[config.mk]
export PLATFORM = ihp-sg13g2
export DESIGN_NAME = pdm_capture_flat
export DESIGN_NICKNAME = d
export VERILOG_FILES = /design/src/rtl/pdm_pkg.sv /design/src/rtl/pdm_capture_if.sv /design/src/rtl/pdm_clk_gen.sv /design/src/rtl/pdm_capture.sv /design/src/flat_wrapper.sv
export SDC_FILE = /design/constraint.sdc
export NUM_CORES = 1
export LEC_CHECK = 0
export BUFFER_PORTS_ARGS = -buffer_cell sg13g2_buf_2
export CORE_MARGIN = 20
export CORE_UTILIZATION = 37
export CTS_CLUSTER_SIZE = 4
export DETAILED_ROUTE_END_ITERATION = 8
export SLEW_MARGIN = 40
export SYNTH_ARGS = -nofsm -noshare
export SYNTH_HDL_FRONTEND = slang
export SYNTH_HIERARCHICAL = 1
export SYNTH_SLANG_ARGS = --single-unit
[constraint.sdc]
create_clock -name clk -period 1.7 [get_ports clk]
set_input_delay 0.34 -clock clk [delete_from_list [all_inputs] [get_ports clk]]
set_output_delay 0.34 -clock clk [all_outputs]
set_load 0.05 [all_outputs]
[src/rtl/pdm_pkg.sv]
// pdm_pkg
// Shared types and elaboration-time helpers for the PDM microphone capture block.
//   pdm_chan_e : channel tag carried with every amplitude result
//   clk_count  : m_clk half-period in system clock cycles
//   amp_width  : bits needed to hold 0..WINDOW
//   idx_width  : index width for n items, never below 1
package pdm_pkg;

    typedef enum logic {
        PDM_LEFT  = 1'b0,
        PDM_RIGHT = 1'b1
    } pdm_chan_e;

    // Integer-truncated half-period; the 64-bit product avoids overflow for large CLK_FREQ.
    function automatic int unsigned clk_count(input int unsigned clk_freq,
                                              input int unsigned sample_rate);
        logic [63:0] num;
        logic [63:0] den;
        num = 64'(clk_freq) * 64'd1000000;
        den = 64'(sample_rate) << 1;
        return 32'(num / den);
    endfunction

    function automatic int unsigned amp_width(input int unsigned window);
        return $clog2(window + 1);
    endfunction

    function automatic int unsigned idx_width(input int unsigned n);
        return (n > 1) ? $clog2(n) : 1;
    endfunction

endpackage

[src/rtl/pdm_capture_if.sv]
// pdm_capture_if
// Amplitude result bus from the PDM capture block to its consumer.
//   amplitude       : count of ones in the completed window
//   amplitude_chan  : 0 = left, 1 = right
//   amplitude_phase : integration phase that produced the result
//   amplitude_valid : one-cycle strobe qualifying the fields above
// Modports: master (producer, pdm_capture) and slave (consumer).
interface pdm_capture_if #(
    parameter int unsigned AMP_W   = pdm_pkg::amp_width(128),
    parameter int unsigned PHASE_W = 1
);
    logic [AMP_W-1:0]   amplitude;
    logic               amplitude_chan;
    logic [PHASE_W-1:0] amplitude_phase;
    logic               amplitude_valid;

    modport master (output amplitude, amplitude_chan, amplitude_phase, amplitude_valid);
    modport slave  (input  amplitude, amplitude_chan, amplitude_phase, amplitude_valid);

endinterface

[src/rtl/pdm_clk_gen.sv]
// pdm_clk_gen
// Microphone clock generator. Divides clk by 2*CLK_COUNT and flags the cycles on which
// m_clk is about to change, which are the PDM data sampling points.
//   clk, rst   : system clock, synchronous active-high reset
//   enable     : low holds m_clk at 0 and clears the divider
//   m_clk      : microphone clock
//   m_clk_en   : one-cycle pulse in the first cycle m_clk is high
//   rise_tick  : m_clk is low and rises at the next edge (right-channel sample point)
//   fall_tick  : m_clk is high and falls at the next edge (left-channel sample point)
module pdm_clk_gen #(
    parameter int unsigned CLK_COUNT = 20
) (
    input  logic clk,
    input  logic rst,
    input  logic enable,
    output logic m_clk,
    output logic m_clk_en,
    output logic rise_tick,
    output logic fall_tick
);

    localparam int unsigned      CNT_W   = pdm_pkg::idx_width(CLK_COUNT);
    localparam logic [CNT_W-1:0] CNT_MAX = CNT_W'(CLK_COUNT - 1);

    logic [CNT_W-1:0] clk_counter;
    logic             wrap;

    // Gated by enable so a tick can never fire in the cycle enable drops.
    assign wrap      = enable && (clk_counter == CNT_MAX);
    assign rise_tick = wrap && !m_clk;
    assign fall_tick = wrap && m_clk;

    always_ff @(posedge clk) begin
        if (rst || !enable) begin
            clk_counter <= '0;
            m_clk       <= 1'b0;
            m_clk_en    <= 1'b0;
        end else begin
            clk_counter <= wrap ? '0 : clk_counter + 1'b1;
            m_clk       <= m_clk ^ wrap;
            m_clk_en    <= rise_tick;
        end
    end

endmodule

[src/rtl/pdm_capture.sv]
// pdm_capture
// PDM microphone front end: drives m_clk, samples the shared PDM data line (left on the
// falling half, right on the rising half when STEREO=1) and integrates WINDOW bits per
// result in NUM_PHASES staggered windows per channel.
//   clk, rst  : system clock, synchronous active-high reset
//   enable    : run enable; low stops m_clk and returns all capture state to cold
//   m_clk     : microphone clock
//   m_clk_en  : one-cycle pulse in the first clk cycle m_clk is high
//   m_data    : PDM data from the microphone(s)
//   amp       : result bus (amplitude, amplitude_chan, amplitude_phase, amplitude_valid)
module pdm_capture import pdm_pkg::*; #(
    parameter int unsigned CLK_FREQ    = 100,
    parameter int unsigned SAMPLE_RATE = 2400000,
    parameter int unsigned WINDOW      = 128,
    parameter int unsigned PERIOD      = 200,
    parameter int unsigned NUM_PHASES  = 2,
    parameter int unsigned STEREO      = 0,
    parameter int unsigned DISCARD     = 0
) (
    input  logic          clk,
    input  logic          rst,
    input  logic          enable,
    output logic          m_clk,
    output logic          m_clk_en,
    input  logic          m_data,
    pdm_capture_if.master amp
);

    localparam int unsigned CLK_COUNT = clk_count(CLK_FREQ, SAMPLE_RATE);
    localparam int unsigned AMP_W     = amp_width(WINDOW);
    localparam int unsigned PHASE_W   = idx_width(NUM_PHASES);
    localparam int unsigned TICK_W    = idx_width(PERIOD);
    localparam int unsigned DISC_W    = idx_width(DISCARD + 1);
    localparam int unsigned NUM_CHANS = (STEREO != 0) ? 2 : 1;
    localparam int unsigned NUM_SLOTS = NUM_CHANS * NUM_PHASES;
    localparam int unsigned STRIDE    = PERIOD / NUM_PHASES;

    localparam logic [TICK_W-1:0] TICK_MAX = TICK_W'(PERIOD - 1);
    localparam logic [AMP_W-1:0]  WIN_LEN  = AMP_W'(WINDOW);
    localparam logic [DISC_W-1:0] DISC_MAX = DISC_W'(DISCARD);

    if (CLK_COUNT < 2) begin : g_bad_clk_count
        $error("pdm_capture: CLK_FREQ/SAMPLE_RATE gives CLK_COUNT below 2");
    end
    if (WINDOW < 1 || WINDOW > PERIOD) begin : g_bad_window
        $error("pdm_capture: WINDOW must be in 1..PERIOD");
    end
    if (NUM_PHASES < 1 || (PERIOD % NUM_PHASES) != 0) begin : g_bad_phases
        $error("pdm_capture: PERIOD must be a multiple of NUM_PHASES");
    end

    logic rise_tick;
    logic fall_tick;

    pdm_clk_gen #(
        .CLK_COUNT (CLK_COUNT)
    ) u_clk_gen (
        .clk       (clk),
        .rst       (rst),
        .enable    (enable),
        .m_clk     (m_clk),
        .m_clk_en  (m_clk_en),
        .rise_tick (rise_tick),
        .fall_tick (fall_tick)
    );

    // Channel 0 (left) ticks at the end of the high half, channel 1 (right) at the end of
    // the low half, so the two channels never tick in the same cycle.
    logic [NUM_CHANS-1:0] chan_tick;

    if (STEREO != 0) begin : g_stereo_ticks
        assign chan_tick = {rise_tick, fall_tick};
    end else begin : g_mono_ticks
        logic unused_rise_tick;
        assign unused_rise_tick = rise_tick;
        assign chan_tick        = fall_tick;
    end

    // Flattened per-slot completion flags and results, slot = chan * NUM_PHASES + phase.
    logic [NUM_SLOTS-1:0] emit;
    logic [AMP_W-1:0]     result [NUM_SLOTS];

    for (genvar c = 0; c < NUM_CHANS; c++) begin : g_chan
        logic [TICK_W-1:0] tick_count;

        always_ff @(posedge clk) begin
            if (rst || !enable) begin
                tick_count <= '0;
            end else if (chan_tick[c]) begin
                tick_count <= (tick_count == TICK_MAX) ? '0 : tick_count + 1'b1;
            end
        end

        for (genvar p = 0; p < NUM_PHASES; p++) begin : g_phase
            localparam int unsigned       SLOT  = c * NUM_PHASES + p;
            localparam logic [TICK_W-1:0] START = TICK_W'(p * STRIDE);

            logic              active;
            logic              start;
            logic              step;
            logic              done;
            logic [AMP_W-1:0]  acc;
            logic [AMP_W-1:0]  acc_next;
            logic [AMP_W-1:0]  bits;
            logic [AMP_W-1:0]  bits_next;
            logic [DISC_W-1:0] discarded;

            assign start     = (tick_count == START);
            assign step      = chan_tick[c] && (start || active);
            // The start tick reloads, so the first bit of a window is never added to stale data.
            assign acc_next  = (start ? '0 : acc) + AMP_W'(m_data);
            assign bits_next = (start ? '0 : bits) + 1'b1;
            assign done      = step && (bits_next == WIN_LEN);

            always_ff @(posedge clk) begin
                if (rst || !enable) begin
                    active    <= 1'b0;
                    acc       <= '0;
                    bits      <= '0;
                    discarded <= '0;
                end else if (step) begin
                    acc    <= acc_next;
                    bits   <= bits_next;
                    active <= !done;
                    if (done && (discarded != DISC_MAX)) begin
                        discarded <= discarded + 1'b1;
                    end
                end
            end

            assign emit[SLOT]   = done && (discarded == DISC_MAX);
            assign result[SLOT] = acc_next;
        end
    end

    // Phase starts are distinct and channels tick on different cycles, so at most one slot
    // emits per cycle and a plain scan suffices.
    logic               any_emit;
    logic [AMP_W-1:0]   sel_amp;
    pdm_chan_e          sel_chan;
    logic [PHASE_W-1:0] sel_phase;

    always_comb begin
        any_emit  = 1'b0;
        sel_amp   = '0;
        sel_chan  = PDM_LEFT;
        sel_phase = '0;
        for (int i = 0; i < NUM_SLOTS; i++) begin
            if (emit[i]) begin
                any_emit  = 1'b1;
                sel_amp   = result[i];
                sel_chan  = (i >= NUM_PHASES) ? PDM_RIGHT : PDM_LEFT;
                sel_phase = PHASE_W'(i % NUM_PHASES);
            end
        end
    end

    always_ff @(posedge clk) begin
        if (rst) begin
            amp.amplitude_valid <= 1'b0;
            amp.amplitude       <= '0;
            amp.amplitude_chan  <= PDM_LEFT;
            amp.amplitude_phase <= '0;
        end else begin
            amp.amplitude_valid <= any_emit;
            if (any_emit) begin
                amp.amplitude       <= sel_amp;
                amp.amplitude_chan  <= sel_chan;
                amp.amplitude_phase <= sel_phase;
            end
        end
    end

endmodule
[src/flat_wrapper.sv]
// flat-port wrapper written by rule: the top's interface ports become plain ports
module pdm_capture_flat import pdm_pkg::*;
#(
    parameter int unsigned CLK_FREQ    = 100,
    parameter int unsigned SAMPLE_RATE = 2400000,
    parameter int unsigned WINDOW      = 128,
    parameter int unsigned PERIOD      = 200,
    parameter int unsigned NUM_PHASES  = 2,
    parameter int unsigned STEREO      = 0,
    parameter int unsigned DISCARD     = 0
)
  (clk, rst, enable, m_clk, m_clk_en, m_data, amp_amplitude, amp_amplitude_chan, amp_amplitude_phase, amp_amplitude_valid);
  pdm_capture_if amp_i ();
  input  logic clk;
  input  logic rst;
  input  logic enable;
  output logic m_clk;
  output logic m_clk_en;
  input  logic m_data;
  output wire logic [$bits(amp_i.amplitude)-1:0] amp_amplitude;
  output wire logic [$bits(amp_i.amplitude_chan)-1:0] amp_amplitude_chan;
  output wire logic [$bits(amp_i.amplitude_phase)-1:0] amp_amplitude_phase;
  output wire logic [$bits(amp_i.amplitude_valid)-1:0] amp_amplitude_valid;
  assign amp_amplitude = amp_i.amplitude;
  assign amp_amplitude_chan = amp_i.amplitude_chan;
  assign amp_amplitude_phase = amp_i.amplitude_phase;
  assign amp_amplitude_valid = amp_i.amplitude_valid;
  pdm_capture #(.CLK_FREQ(CLK_FREQ), .SAMPLE_RATE(SAMPLE_RATE), .WINDOW(WINDOW), .PERIOD(PERIOD), .NUM_PHASES(NUM_PHASES), .STEREO(STEREO), .DISCARD(DISCARD)) u_core (.clk(clk), .rst(rst), .enable(enable), .m_clk(m_clk), .m_clk_en(m_clk_en), .m_data(m_data), .amp(amp_i));
endmodule
==> results of run 1 <==
per-stage QoR:
stage	hold WS [ns]	power, mW
4_1_cts	0.253	3.15
2_1_floorplan	0.260	2.00
3_3_place_gp	0.280	2.01
6_report	0.270	3.13
5_1_grt	0.264	3.23
3_5_place_dp	0.283	2.01
power groups by stage:
stage / Clock, mW / Sequential [mW] / Combinational (mW)
3_5_place_dp: 0 / 1.96 / 0.0488
6_report: 1.13 / 1.95 / 0.0524
3_3_place_gp: 0 / 1.96 / 0.0482
2_1_floorplan: 0 / 1.96 / 0.0343
4_1_cts: 1.16 / 1.94 / 0.0491
5_1_grt: 1.22 / 1.94 / 0.0605
repair_timing:
action,CTS,global route
setup buffers,0,7
gates resized for setup,0,4
hold buffers,0,0
pin swaps,1,7
endpoints found under the setup margin,1,8
cloned,0,0
critical path, stage by stage, from the launching register on:
cell and delay (ns):
dfrbpq_2 0.19, and2_2 0.12, and4_2 0.19, and2_1 0.11, and4_2 0.18, nand4_1 0.11
buf_2 0.11, or3_1 0.19, a221oi_1 0.20, a21o_1 0.15
layer usage:
layer | GRT usage [%] | vias to the layer above | part of all wire [%] | routed length, um
Metal1 | - | 1740 | - | -
Metal2 | 14.8 | 1446 | 51 | 5990
Metal3 | 8.75 | 101 | 43 | 5080
Metal4 | 0 | 2 | 6.2 | 729
Metal5 | 0 | - | 0.15 | 18
state kept, by name, indices dropped and copies added, names as in the netlist:
signal,flops
u_core/g_chan.g_phase.bits,16
u_core/u_clk_gen/m_clk,1
u_core/u_clk_gen/m_clk_en,1
u_core/g_chan.g_phase.discarded,2
u_core/u_clk_gen/clk_counter,5
u_core/amp.amplitude,8
u_core/amp.amplitude_valid,1
u_core/g_chan.g_phase.active,2
u_core/amp.amplitude_phase,1
u_core/g_chan.tick_count,8
u_core/g_chan.g_phase.acc,16
cell type report:
cell class,count,area [um2]
fillers,1052,9280
multi-input cells,322,3160
flip-flops and latches,61,2990
repair buffers,69,568
tie cells,62,450
clock buffers,17,392
inverters,20,109
clock inverters,3,16.3
worst min path at each step:
stage                                     startpoint                                    end  slack [ns]
6_report                                         rst        u_core/u_clk_gen/clk_counter[4]        0.27
5_1_grt                                          rst        u_core/u_clk_gen/clk_counter[4]        0.26
4_1_cts                                          rst        u_core/u_clk_gen/clk_counter[4]        0.25
3_5_place_dp   u_core/g_chan[0].g_phase[0].discarded  u_core/g_chan[0].g_phase[0].discarded        0.28
3_3_place_gp         u_core/u_clk_gen/clk_counter[0]        u_core/u_clk_gen/clk_counter[0]        0.28
2_1_floorplan  u_core/g_chan[0].g_phase[0].discarded  u_core/g_chan[0].g_phase[0].discarded        0.26
==> impl_metrics.tcl, run 1 <==
set metrics [dict create \
    grt_pass1_vias 3205 \
    cts_buffers 17 \
    cts_root_buf "buf_4" \
    cts_tree "done" \
    fin_area_um2 7680 \
    die_area_um2 29800 \
    worstPathRequired_ns 1.91 \
    grt_use_total_pct 5.72 \
    grt_max_degree 17 \
    violations "max-fanout violations" \
    drv_fanout 1 \
    p_int_mw 2.67 \
    dpl.hpwl_um 9040 \
    clock_power_share_pct 36.1 \
    syn_inst 433 \
    coreArea_um2 17000 \
    fp.dieW_um 173 \
    min_period_ns 1.66 \
    place_area_um2 7220 \
    r2r_cells 9 \
    final_cell_mix "61 x tiehi, 58 x dfrbpq_1, 54 x nor2_1" \
    worstSkewPairLatency_ns 0.33 \
    routed_wl_um 11800 \
    clock_skew_ns 0.00337 \
    portBuffers 15 \
    relSlewSlack_pct 88.4 \
    power.switching_mw 0.457 \
    maxCapViolCount 0 \
    postSynthAreaPerCell_um2 15.0 \
    diodes 0 \
    cts_buffer_depth 2 \
    pwr-share-comb_pct 1.7 \
    setup.worst_path.end_class "register" \
    period_share_pct 97.8 \
    stdcell_count 554 \
    taps 0 \
    cts.sinks 61 \
    core.rowCount 34 \
    fmax_ghz 0.601 \
    ant_nets 0 \
    hold_viol 0 \
    holdPathStages 4 \
    outcome "complete, but fails checks" \
    ioPinCount 17 \
    ir_drop_uv 7100 \
    first_iter_violations 184 \
    setup_viol 0 \
    syn_to_final_growth_pct 18.1 \
    clk_pin_slew_worst_paths_ns 0.03 \
    start_util_pct 38.3 \
    fin_util_pct 45.3 \
    yosys_warnings 5 \
    mostFrequentLayoutCell "tiehi" \
    drcViolationCount 0 \
    report.final.slew_viol_count 0 \
    worst_slew_pin_slew_ns 0.290 \
    power.density_nw_per_um2 407 \
    place_inst 527 \
    cp.arrival_ns 1.87 \
    routed-via-count 3289 \
    dr.pass1.iters 4 \
    fin_ws_ns 0.0371 \
    die_h_um 173 \
    crit_path_start_kind "register" \
    dpl_worst_slack_ns -0.0236 \
    tns_ns 0 \
    drive_above_1_share_pct 9.39 \
    final_net_count 557 \
    r2r_slack_ns 0.04 \
    syn_area_um2 6500 \
    rr_endpoint "u_core/amp.amplitude[0]" \
    p_seq_share_pct 62.2 \
    detail_route.vias_per_cell 5.94 \
    p_leak_nw 604 \
    wire_per_inst_um 21.3 \
    startpoint "u_core/u_clk_gen/clk_counter[0]" \
    r2r_start "u_core/u_clk_gen/clk_counter[0]" \
    htreeDepth 4 \
    crit_end "u_core/amp.amplitude[0]" \
    critPathKind "register to register" \
    hold_class "input pin to register" \
    grt_pass1_wl_um 19300 \
    rsz0062_at_grt "true" \
    grt.overflow.total 0 \
    antenna_found_initial 0 \
    cp_max_fo 3 \
    switching_share_pct 14.6 \
    gp_congestion 0.470 \
]
(Power assumes the default switching activity.)
==> inputs of run 2 (changes only) <==
BUFFER_PORTS_ARGS = -buffer_cell sg13g2_buf_4   (was -buffer_cell sg13g2_buf_2)
PLACE_DENSITY = 0.57   (was unset)
==> run 2 against run 1 <==
Against the previous run: the run still ends with max-fanout violations unresolved; first-iteration DRC count fell by 25%; critical endpoint is now u_core/amp.amplitude[5]; final area is 1.0% higher; power grew 0.40%; worst hold slack lost 0.037 ns; utilization is 0.47 points higher; largest power group unchanged.
==> impl_metrics.tcl, run 2 (same netlist as run 1, synthesis figures left out) <==
set metrics [dict create \
    outcome "complete, but fails checks" \
    violations "max-fanout violations" \
    clk_pin_slew_worst_paths_ns 0.03 \
    syn_to_final_growth_pct 19.4 \
    register_area_um2 2990 \
    grt.overflow.total 0 \
    grt_pass1_vias 3228 \
    start_util_pct 38.3 \
    r2r_cells 9 \
    grt_max_degree 17 \
    hold_viol 0 \
    r2r_slack_ns 0.09 \
    clock_skew_ns 0.00390 \
    holdPathStages 3 \
    p_int_mw 2.67 \
    detail_route.vias_per_cell 5.79 \
    cts.sinks 61 \
    fin_util_pct 45.8 \
    grt_pass1_wl_um 19300 \
    ant_nets 0 \
    final_net_count 556 \
    setup_viol 0 \
    rr_endpoint "u_core/amp.amplitude[5]" \
    cts_buffer_depth 2 \
    die_area_um2 29800 \
    cts_root_buf "buf_4" \
    htreeDepth 4 \
    switching_share_pct 14.9 \
    multi_input_area_um2 3160 \
    dr.pass1.iters 4 \
    fmax_ghz 0.620 \
    pwr-share-comb_pct 1.8 \
    critPathKind "register to register" \
    first_iter_violations 138 \
    antenna_found_initial 0 \
    fill_cells 1053 \
    clock_power_share_pct 36.3 \
    routed_wl_um 12000 \
    cp.arrival_ns 1.83 \
    routed-via-count 3201 \
    diodes 0 \
    die_h_um 173 \
    cts_tree "done" \
    core.rowCount 34 \
    worstSkewPairLatency_ns 0.33 \
    grt_use_total_pct 5.81 \
    drcViolationCount 0 \
    power.density_nw_per_um2 404 \
    wire_per_inst_um 21.7 \
    setup.worst_path.end_class "register" \
    hold_class "input pin to register" \
    largestRegisters "u_core/g_chan.g_phase.acc: 16 flops, u_core/g_chan.g_phase.bits: 16 flops" \
    cp_max_fo 5 \
    final_cell_mix "61 x tiehi, 59 x dfrbpq_1, 54 x nor2_1" \
    r2r_start "u_core/u_clk_gen/clk_counter[1]" \
    ioPinCount 17 \
    tns_ns 0 \
    fin_area_um2 7760 \
    maxCapViolCount 0 \
    dpl.hpwl_um 9060 \
    fp.dieW_um 173 \
    power.switching_mw 0.469 \
    rsz0062_at_grt "true" \
    min_period_ns 1.61 \
    report.final.slew_viol_count 0 \
    portBuffers 15 \
    hold_end "u_core/g_chan[0].g_phase[1].acc[0]" \
    ir_drop_uv 3510 \
    relSlewSlack_pct 89.5 \
    cts_buffers 17 \
    place_area_um2 7300 \
    period_share_pct 94.9 \
    p_seq_share_pct 61.9 \
    power_mw 3.14 \
    hold_start "m_data" \
    gp_congestion 0.464 \
    mostFrequentLayoutCell "tiehi" \
    coreArea_um2 17000 \
    worst_slew_pin_slew_ns 0.263 \
    worstPathRequired_ns 1.91 \
    taps 0 \
    drv_fanout 1 \
    p_leak_nw 599 \
    drive_above_1_share_pct 9.95 \
    crit_path_start_kind "register" \
]
-- run 2: cell types whose count changed in the layout (fill, tap and decap cells not counted), sizes merged --
cell  change
buf       -1
-- run 2: timing repair --
item	4_1_cts	5_1_grt
hold buffers	0	0
pin swaps	0	5
setup buffers	1	4
endpoints found under the setup margin	6	9
resized for setup	0	3
-- run 2: critical path, stage by stage, from the launching register on --
cell      delay [ns]
dfrbpq_2        0.19
and2_2          0.11
and4_2          0.19
and2_1          0.11
and4_2          0.18
nand4_1         0.13
buf_4           0.12
nor3_2          0.17
mux2_1          0.20
a21o_1          0.10
-- run 2: cell type report --
type	instances	share of cell area, %
inverters	20	1.40
flip-flops and latches	61	38.5
clock inverters	3	0.210
tie cells	62	5.80
clock buffers	17	5.05
multi-input cells	322	40.6
repair buffers	68	8.37
-- run 2: how the worst max path moves through the flow --
stage                     slack, ns                      end                             from  cells after the start
after global routing          -0.03  u_core/amp.amplitude[5]  u_core/u_clk_gen/clk_counter[0]                      9
after floorplan                0.03  u_core/amp.amplitude[0]                           enable                      9
after global placement        -0.03  u_core/amp.amplitude[6]                           enable                      9
final                          0.09  u_core/amp.amplitude[5]  u_core/u_clk_gen/clk_counter[1]                      9
after CTS                      0.02  u_core/amp.amplitude[6]  u_core/u_clk_gen/clk_counter[1]                     10
after detailed placement      -0.09  u_core/amp.amplitude[6]                           enable                      9
-- run 2: stage by stage --
step                instances  hold WS (ns)  setup slack (ns)
global placement          528         0.275           -0.0267
global route              553         0.205           -0.0326
detailed placement        528         0.275           -0.0921
floorplan                 492         0.260            0.0291
CTS                       549         0.215            0.0232
finish                    553         0.233            0.0869
-- run 2: power groups by stage --
stage	Sequential (mW)	Clock [mW]	Combinational, mW
after global placement	1.96	0	0.0529
after detailed placement	1.96	0	0.0529
final	1.94	1.14	0.0551
after CTS	1.94	1.17	0.0530
after global routing	1.94	1.23	0.0627
after floorplan	1.96	0	0.0343
-- run 2: metal layers --
| layer | global-route usage [%] | part of all wire, % | wire, um | vias to the layer above |
|---|---|---|---|---|
| Metal1 | - | - | - | 1734 |
| Metal2 | 14.5 | 53 | 6360 | 1431 |
| Metal3 | 9.30 | 45 | 5410 | 36 |
| Metal4 | 0 | 1.8 | 215 | 0 |
| Metal5 | 0 | 0 | 0 | - |
==> inputs of run 3 (changes only) <==
CORE_UTILIZATION = 55   (was 37)
PLACE_DENSITY = 0.8   (was 0.57)
==> run 3 against run 2 <==
Against the previous run: the run still ends with max-fanout violations unresolved; critical path depth increased by 1; final area decreased by 0.70%; routed wire length decreased by 4.8%; cell count decreased by 0.90%; clock-buffer cell count unchanged; power decreased by 0.79%.
==> impl_metrics.tcl, run 3 (same netlist as run 1, synthesis figures left out) <==
set metrics [dict create \
    outcome "complete, but fails checks" \
    violations "max-fanout violations" \
    final_cell_mix "61 x tiehi, 58 x dfrbpq_1, 54 x nor2_1" \
    setup_viol 0 \
    clock_skew_ns 0.00377 \
    grt.overflow.total 0 \
    switching_share_pct 14.3 \
    coreArea_um2 11500 \
    relSlewSlack_pct 88.8 \
    cts.sinks 61 \
    fill_cells 586 \
    fmax_ghz 0.620 \
    routed-via-count 3337 \
    diodes 0 \
    cts_root_buf "buf_4" \
    cts_tree "done" \
    crit_buf_inv 2 \
    power.density_nw_per_um2 404 \
    antenna_found_initial 0 \
    dpl.hpwl_um 8580 \
    routed-wl-metal3_um 4870 \
    crit_family "simple AND/OR/NAND/NOR gates" \
    slowest_delay_ns 0.20 \
    dr.pass1.iters 4 \
    routed_wl_um 11400 \
    worst_slew_pin_slew_ns 0.281 \
    cts_buffer_depth 2 \
    cts_buffers 17 \
    wire_per_inst_um 20.8 \
    syn_to_final_growth_pct 18.5 \
    taps 0 \
    first_iter_violations 215 \
    core.rowCount 28 \
    critPathKind "register to register" \
    mostFrequentLayoutCell "tiehi" \
    dr_wl_metal4_um 520 \
    grt_pass1_wl_um 18700 \
    portBuffers 15 \
    grt_use_total_pct 7.40 \
    gp_congestion 0.469 \
    ant_nets 0 \
    period_share_pct 94.9 \
    cp_max_fo 4 \
    die_area_um2 22100 \
    grt_max_degree 17 \
    maxCapViolCount 0 \
    drive_above_1_share_pct 8.76 \
    power_mw 3.11 \
    grt_pass1_vias 3113 \
    worstSkewPairLatency_ns 0.33 \
    clock_power_share_pct 35.8 \
    die_h_um 149 \
    tns_ns 0 \
    pwr-share-comb_pct 1.7 \
    crit_chain "and2_2 > and4_2 > and2_2 > and4_2 > nand4_1 > buf_2 > nor3_2 > buf_1 > nand3_1 > a21o_1" \
    r2r_slack_ns 0.09 \
    cp_slowest_cell "dfrbpq_2" \
    hold_viol 0 \
    rsz0062_at_grt "false" \
    detail_route.vias_per_cell 6.09 \
    p_seq_share_pct 62.5 \
    ir_drop_uv 8390 \
    worstPathRequired_ns 1.92 \
    hold_buffers 0 \
    highest-signal-layer "Metal4" \
    ioPinCount 17 \
    start_util_pct 56.7 \
    clk_pin_slew_worst_paths_ns 0.03 \
    largestRegisters "u_core/g_chan.g_phase.acc: 16 flops, u_core/g_chan.g_phase.bits: 16 flops" \
    p_int_mw 2.67 \
    fp.dieW_um 149 \
    htreeDepth 4 \
    report.final.slew_viol_count 0 \
    p_leak_nw 266 \
    power.switching_mw 0.444 \
    metal2Wirelength_um 6010 \
    min_period_ns 1.61 \
    drv_fanout 1 \
    final_net_count 551 \
    setup.worst_path.end_class "register" \
    cp.arrival_ns 1.83 \
    drcViolationCount 0 \
    hold_class "input pin to register" \
    crit_path_start_kind "register" \
]
[run 3: cell count changes in the layout (fill, tap and decap cells not counted), sizes merged]
cell and delta:
buf -5
[run 3: worst paths after layout]
check,from,end,depth (start not counted)
max,u_core/u_clk_gen/clk_counter[0],u_core/amp.amplitude[7],10
min,rst,u_core/u_clk_gen/clk_counter[4],4
max reg2reg,u_core/u_clk_gen/clk_counter[0],u_core/amp.amplitude[7],10
min reg2reg,u_core/u_clk_gen/clk_counter[0],u_core/u_clk_gen/clk_counter[0],1
[run 3: through the flow]
stage	setup slack, ns	hold slack (ns)	utilization, %	instance area, um2	instances
2_1_floorplan	0.0291	0.260	-	6930	492
3_3_place_gp	-0.0173	0.272	63.3	7260	525
3_5_place_dp	-0.0578	0.287	63.3	7260	525
4_1_cts	0.0310	0.241	66.9	7680	546
5_1_grt	0.00285	0.239	67.1	7710	548
6_report	0.0861	0.260	67.1	7710	548
[run 3: area by class of cell]
class | instances | area [um2] | area share [%]
multi-input cells | 322 | 3160 | 41.0
flip-flops and latches | 61 | 2990 | 38.8
repair buffers | 63 | 591 | 7.67
tie cells | 62 | 450 | 5.84
clock buffers | 17 | 392 | 5.08
inverters | 20 | 109 | 1.41
clock inverters | 3 | 16.3 | 0.212
[run 3: power by group through the flow]
stage / Combinational (mW) / Clock, mW / Sequential [mW]
after detailed placement: 0.0494 / 0 / 1.96
after global placement: 0.0490 / 0 / 1.96
after CTS: 0.0495 / 1.15 / 1.94
after global routing: 0.0598 / 1.21 / 1.94
final: 0.0523 / 1.12 / 1.95
after floorplan: 0.0343 / 0 / 1.96
[run 3: layer usage]
metal | vias up | global-route usage [%]
Metal1 | 1734 | -
Metal2 | 1483 | 19.3
Metal3 | 120 | 11.3
Metal4 | 0 | 0
Metal5 | - | 0
[run 3: worst reg2reg max path, stage delays in order (launching register included)]
cell and delay, ns:
dfrbpq_2 0.20, and2_2 0.13, and4_2 0.19, and2_2 0.12, and4_2 0.18, nand4_1 0.11
buf_2 0.12, nor3_2 0.14, buf_1 0.12, nand3_1 0.07, a21o_1 0.13
[run 3: timing repair]
action	in CTS	in global routing
endpoints found under the setup margin	4	14
resized for setup	0	5
gates cloned	0	0
setup buffers	1	2
pin swaps	1	6
